[config.mk]
export PLATFORM = asap7
export DESIGN_NAME = branch_predictor_gshare
export DESIGN_NICKNAME = d
export VERILOG_FILES = /design/src/rtl/branch_predictor_gshare_pkg.sv /design/src/rtl/branch_predictor_gshare_sat_counter.sv /design/src/rtl/branch_predictor_gshare.sv
export SDC_FILE = /design/constraint.sdc
export NUM_CORES = 1
export LEC_CHECK = 0
export BUFFER_PORTS_ARGS = -buffer_cell BUFx3_ASAP7_75t_R
export CAP_MARGIN = 20
export CORE_AREA = 1 1 19.1 19.3
export CORNER = TC
export CTS_BUF_LIST = BUFx8_ASAP7_75t_R
export DETAILED_ROUTE_END_ITERATION = 10
export DIE_AREA = 0 0 20.1 20.3
export GPL_TIMING_DRIVEN = 0
export HOLD_SLACK_MARGIN = 8.0
export PLACE_DENSITY = 0.75
export SLEW_MARGIN = 15
export SYNTH_ARGS = -nofsm -noshare
export SYNTH_HDL_FRONTEND = slang
export SYNTH_SLANG_ARGS = --single-unit
export TNS_END_PERCENT = 5
[constraint.sdc]
# times in ps, capacitances in fF
create_clock -name clk_i -period 1350 [get_ports clk_i]
set_input_delay 270 -clock clk_i [delete_from_list [all_inputs] [get_ports clk_i]]
set_output_delay 270 -clock clk_i [all_outputs]
set_load 2 [all_outputs]
[src/rtl/branch_predictor_gshare_pkg.sv]
`default_nettype none
// ---------------------------------------------------------------------------
// bp_pkg : shared constants, defaults and saturating helpers for the predictor
// Revision: 1.0
// ---------------------------------------------------------------------------
package bp_pkg;

  localparam int DEF_ENTRIES  = 64;
  localparam int DEF_CTR_W    = 2;
  localparam int DEF_HIST_W   = 6;
  localparam int DEF_PC_LSB   = 2;
  localparam int DEF_INIT_CTR = 2;
  localparam int DEF_CNT_W    = 32;

  localparam int STRONG_NT = 0;
  localparam int WEAK_T    = 1 << (DEF_CTR_W - 1);

  // Values are carried at 64 bits so one helper serves every counter width.
  function automatic logic [63:0] sat_inc(input logic [63:0] v, input logic [63:0] max);
    return (v >= max) ? v : v + 64'd1;
  endfunction

  function automatic logic [63:0] sat_dec(input logic [63:0] v);
    return (v == 64'd0) ? v : v - 64'd1;
  endfunction

endpackage
`default_nettype wire

[src/rtl/branch_predictor_gshare_sat_counter.sv]
`default_nettype none
// ---------------------------------------------------------------------------
// sat_counter : W-bit up/down counter saturating at 0 and all-ones
// Revision: 1.0
// ---------------------------------------------------------------------------
module sat_counter #(
  parameter int W       = 2,
  parameter int RST_VAL = 0
) (
  input  logic         clk,
  input  logic         rst,
  input  logic         inc,
  input  logic         dec,
  output logic [W-1:0] value
);
  import bp_pkg::*;

  localparam logic [63:0] MAX = {64{1'b1}} >> (64 - W);

  always_ff @(posedge clk or posedge rst) begin
    if (rst) begin
      value <= W'(RST_VAL);
    end else if (inc) begin
      value <= W'(sat_inc(64'(value), MAX));
    end else if (dec) begin
      value <= W'(sat_dec(64'(value)));
    end
  end

endmodule
`default_nettype wire

[src/rtl/branch_predictor_gshare.sv]
`default_nettype none
// ---------------------------------------------------------------------------
// branch_predictor_gshare : PC/GHR-indexed saturating-counter branch predictor
// Revision: 1.0
// ---------------------------------------------------------------------------
module branch_predictor_gshare
  import bp_pkg::*;
#(
  parameter  int ENTRIES  = DEF_ENTRIES,
  parameter  int CTR_W    = DEF_CTR_W,
  parameter  int HIST_W   = DEF_HIST_W,
  parameter  int PC_LSB   = DEF_PC_LSB,
  parameter  int INIT_CTR = DEF_INIT_CTR,
  parameter  int CNT_W    = DEF_CNT_W,
  localparam int IDX_W    = $clog2(ENTRIES),
  localparam int GHR_W    = (HIST_W > 0) ? HIST_W : 1
) (
  input  logic             clk_i,
  input  logic             rst_i,
  input  logic             lookup_i,
  input  logic [31:0]      lookup_pc_i,
  output logic             predict_o,
  output logic [IDX_W-1:0] lookup_idx_o,
  output logic [GHR_W-1:0] lookup_ghr_o,
  input  logic             update_i,
  input  logic [IDX_W-1:0] update_idx_i,
  input  logic             update_taken_i,
  input  logic             update_mispredict_i,
  input  logic [GHR_W-1:0] update_ghr_i,
  output logic [CNT_W-1:0] lookup_cnt_o,
  output logic [CNT_W-1:0] mispredict_cnt_o
);

  if (ENTRIES < 2 || (ENTRIES & (ENTRIES - 1)) != 0) begin : g_err_entries
    $error("ENTRIES must be a power of two >= 2");
  end
  if (HIST_W > IDX_W) begin : g_err_hist
    $error("HIST_W must not exceed log2(ENTRIES)");
  end
  if (INIT_CTR >= (1 << CTR_W)) begin : g_err_init
    $error("INIT_CTR must fit in CTR_W bits");
  end

  logic [CTR_W-1:0] ctr_tbl [ENTRIES];
  logic [GHR_W-1:0] ghr;
  logic [IDX_W-1:0] pc_idx;
  logic [IDX_W-1:0] idx;
  logic             predict;
  logic             recover;
  logic             unused_pc;

  assign pc_idx    = lookup_pc_i[PC_LSB +: IDX_W];
  assign unused_pc = ^lookup_pc_i;
  assign recover   = update_i & update_mispredict_i;

  if (HIST_W > 0) begin : g_gshare
    logic [GHR_W-1:0] base;
    logic [GHR_W-1:0] shifted;
    logic             new_bit;

    assign idx = pc_idx ^ IDX_W'(ghr);

    // A recovery restarts history from the branch's own snapshot; a same-cycle
    // lookup is on the squashed path and must not contribute its bit.
    assign base    = recover ? update_ghr_i : ghr;
    assign new_bit = recover ? update_taken_i : predict;

    if (HIST_W == 1) begin : g_hist1
      assign shifted = new_bit;
    end else begin : g_histn
      assign shifted = {base[GHR_W-2:0], new_bit};
    end

    always_ff @(posedge clk_i or posedge rst_i) begin
      if (rst_i) begin
        ghr <= '0;
      end else if (recover || lookup_i) begin
        ghr <= shifted;
      end
    end
  end else begin : g_bimodal
    logic unused_hist;
    assign idx         = pc_idx;
    assign ghr         = '0;
    assign unused_hist = ^update_ghr_i;
  end

  for (genvar i = 0; i < ENTRIES; i++) begin : g_table
    logic hit;
    assign hit = update_i && (update_idx_i == IDX_W'(i));

    sat_counter #(
      .W       (CTR_W),
      .RST_VAL (INIT_CTR)
    ) u_ctr (
      .clk   (clk_i),
      .rst   (rst_i),
      .inc   (hit & update_taken_i),
      .dec   (hit & ~update_taken_i),
      .value (ctr_tbl[i])
    );
  end

  assign predict      = ctr_tbl[idx][CTR_W-1];
  assign predict_o    = predict;
  assign lookup_idx_o = idx;
  assign lookup_ghr_o = ghr;

  sat_counter #(
    .W       (CNT_W),
    .RST_VAL (0)
  ) u_lookup_cnt (
    .clk   (clk_i),
    .rst   (rst_i),
    .inc   (lookup_i),
    .dec   (1'b0),
    .value (lookup_cnt_o)
  );

  sat_counter #(
    .W       (CNT_W),
    .RST_VAL (0)
  ) u_mispredict_cnt (
    .clk   (clk_i),
    .rst   (rst_i),
    .inc   (recover),
    .dec   (1'b0),
    .value (mispredict_cnt_o)
  );

endmodule
`default_nettype wire
==> key figures <==
Hold path
  – Hold depth: 1
  – HP Class: register to register
  – Hold endpoint: g_table[33].u_ctr.value[1]
  – Hold Crit Start: g_table[33].u_ctr.value[0]

Die
  – Boundary Pins: around 130
  – Die area: slightly above 400 um^2
  – Starting Density: a little over half
  – Rows: 67
  – Overall die width: about 20 um
  – Die H: between 20 and 25 um
  – CORE AREA: 326 um^2

Worst setup path
  – Critical-path top delay cell: XOR2x2
  – Max Fanout on Critical Path: 10
  – CP startpoint kind: input pin
  – WP data required: approximately 1100 ps
  – Reg-to-reg endpoint: lookup_ghr_o[0]
  – CP startpoint: lookup_pc_i[2]
  – CP Capture Type: output pin
  – FF-to-FF Start: lookup_ghr_o[0]
  – Most used cell, CP: BUFx3
  – CP delay by family, top: compound AO/OA/AOI/OAI gates
  – Critical path's largest stage delay: ~55 ps
  – Critical path buffers and inverters: 4
  – FF-to-FF path depth: 7
  – Critical Path, Cell by Cell: BUFx3 -> XOR2x2 -> INVx3 -> BUFx6f -> OA211x2 -> OA33x2 -> AO33x2 -> OR2x2 -> BUFx3
  – R2r setup slk: between 900 and 1000 ps
  – Critical Path AT: just under 600 ps
  – Crit Path Class: input pin to output pin

Drt
  – DR DRC count: 0
  – Drt pass-1 iters: 4
  – Initial DRC count: around 370
  – Routed wire length on M4: 574 um
  – Via count: around 14000
  – Routed len/inst: 2.31 um
  – Via density: a little under 8
  – Post-route ant nets: 0
  – WL final: between 4000 and 5000 um
  – M3 routed WL: approximately 2000 um
  – M2 wire length: about 1400 um

Yosys
  – Post-synth ARST share: 100%
  – Synth area leader: DFFASRHQNx1
  – Register area share after synthesis: a little over two fifths
  – Syn_area_per_cell: 0.139 um^2
  – Syn Inst Count: roughly 1300
  – Yosys warnings: 1
  – Area contributors post-synth: DFFASRHQNx1 43%, AO21x1 5.7%, NAND2x1 5.7%
  – Count of cell types in the netlist: 40
  – Yosys top cell area share: roughly 43%
  – Syn Std Cell Area: 176 um^2
  – Ys flop type: DFFASRHQNx1
  – #FFs+latches synth: 198

Global routing
  – Largest net degree at the start of global routing: 46
  – Grt ovf: 0
  – Overall Global Routing Usage: roughly an eighth
  – Number of global-route vias before repair: between 10000 and 15000
  – Global-route wire length before repair: roughly 6200 um

Layout
  – Share of cells above drive strength 1: around a quarter
  – Most frequent cells in the layout: 198 x DFFASRHQNx1, 198 x TIEHIx1, 182 x INVx1
  – Final non-filler cell total: 1734
  – # diodes: 0
  – Post-layout nets: 1637
  – Area added between synthesis and finish: 16.2%

Timing
  – Setup violators final: 0
  – RSZ-0062 raised after global routing: false
  – Slew HR: roughly two thirds
  – Tcrit/Tclk final: ~63%
  – FMAX: roughly 1200 MHz
  – Min cycle time layout: 848 ps
  – Pins over their slew limit: 0
  – Clk_skew: ~6 ps
  – Tightest Pin Transition: about 110 ps
  – Final worst slack: roughly 500 ps
  – Final hold vios: 0

Power
  – P per Cell Area: approximately 2200 mW/mm^2
  – Total chip power: roughly 0.00045 W
  – Total leakage power: 160 nW
  – VDD IR-drop max: between 1000 and 1500 uV

CTS
  – Worst-path clk slew: approximately 21 ps
  – H-tree levels: 4
  – TritonCTS buffer count: 17
  – Hold Buf Count CTS: 0
  – Clock buffer depth: 2
  – Root Driver: BUFx8
  – Clock Latency Late Sink: 69 ps
  – Clock sink count: ~200
  – CTS resizes: 0
  – CTS tree: built
  – Setup bufs post-CTS: 0

Placement
  – Dpl hpwl: about 3000 um
  – Dpl ws: 507 ps
  – # port buffers: a little under 100
  – RePlAce Congestion: between 0.6 and 0.7
  – Placed cells: between 1500 and 2000

Run status
  – Outcome: complete, no violations

Job
  – Max-Cap Viols: 0
[cells in the mapped netlist, types with 3 or more instances]
| cell type | count |
|---|---|
| AND2x2 | 32 |
| AND3x1 | 77 |
| AND4x1 | 25 |
| AO21x1 | 115 |
| AO221x1 | 16 |
| AOI21x1 | 4 |
| AOI221x1 | 29 |
| BUFx2 | 64 |
| BUFx3 | 3 |
| DFFASRHQNx1 | 198 |
| INVx1 | 183 |
| NAND2x1 | 115 |
| NAND3x1 | 3 |
| NOR2x1 | 48 |
| OA211x2 | 40 |
| OA21x2 | 70 |
| OA31x2 | 3 |
| OA33x2 | 8 |
| OAI21x1 | 41 |
| OAI22x1 | 41 |
| OR2x2 | 6 |
| OR3x1 | 50 |
| OR4x1 | 19 |
| OR4x2 | 5 |
| OR5x1 | 8 |
| XNOR2x1 | 5 |
| XNOR2x2 | 43 |
[flip-flops by register name, indices dropped and copies added (netlist names)]
name / flops
u_mispredict_cnt.value: 32
u_lookup_cnt.value: 32
g_table.u_ctr.value: 128
lookup_ghr_o: 6
[per-layer routing]
| layer | GRT usage, % | vias up | part of all wire (%) |
|---|---|---|---|
| M2 | 28.2 | 7560 | 35 |
| M7 | 0 | - | 0 |
| M5 | 2.03 | 2 | 1.6 |
| M6 | 0 | 0 | 0.050 |
| M1 | - | 4834 | - |
| M4 | 4.13 | 85 | 14 |
| M3 | 24.3 | 1083 | 49 |
[worst max-delay path by stage]
| stage | cells past startpoint | end |
|---|---|---|
| final | 9 | predict_o |
| after detailed placement | 9 | predict_o |
| after floorplan | 1 | g_table[0].u_ctr.value[1] |
| after global routing | 9 | predict_o |
| after CTS | 9 | predict_o |
| after global placement | 2 | g_table[50].u_ctr.value[1] |
[per-stage QoR]
step,TNS (ps),hold slack [ps],area (um^2),utilization [%]
after floorplan,0,57.8,185,-
after global placement,-584,59.5,198,60.6
after detailed placement,0,60.1,199,61.1
after CTS,0,57.9,205,62.9
after global routing,0,59.7,205,62.9
final,0,57.5,205,62.9
[where the power goes]
part	internal (W)	switching, W
Clock	0.0000504	0.0000718
Sequential	0.000171	0.0000216
Combinational	0.0000627	0.0000686
Total	0.000284	0.000162
[logic make-up after synthesis]
| logic type | synth area share (%) |
|---|---|
| AO/OA/AOI/OAI | 24.8 |
| other | 0.0248 |
| XOR/XNOR | 4.59 |
| flip-flops | 42.5 |
| buffers and inverters | 7.45 |
| AND/OR/NAND/NOR | 20.6 |
[cell type report]
class	count	area (um^2)
buffer	68	5.07
clock buffer	17	2.97
clock inverter	15	2.68
fill	1680	121
inverter	184	8.12
multi-input combinational	817	88.2
sequential	198	75.1
tap	134	3.91
tie	198	8.66
timing repair buffer	103	10.4
No activity file was read; power rests on OpenSTA's default activity.
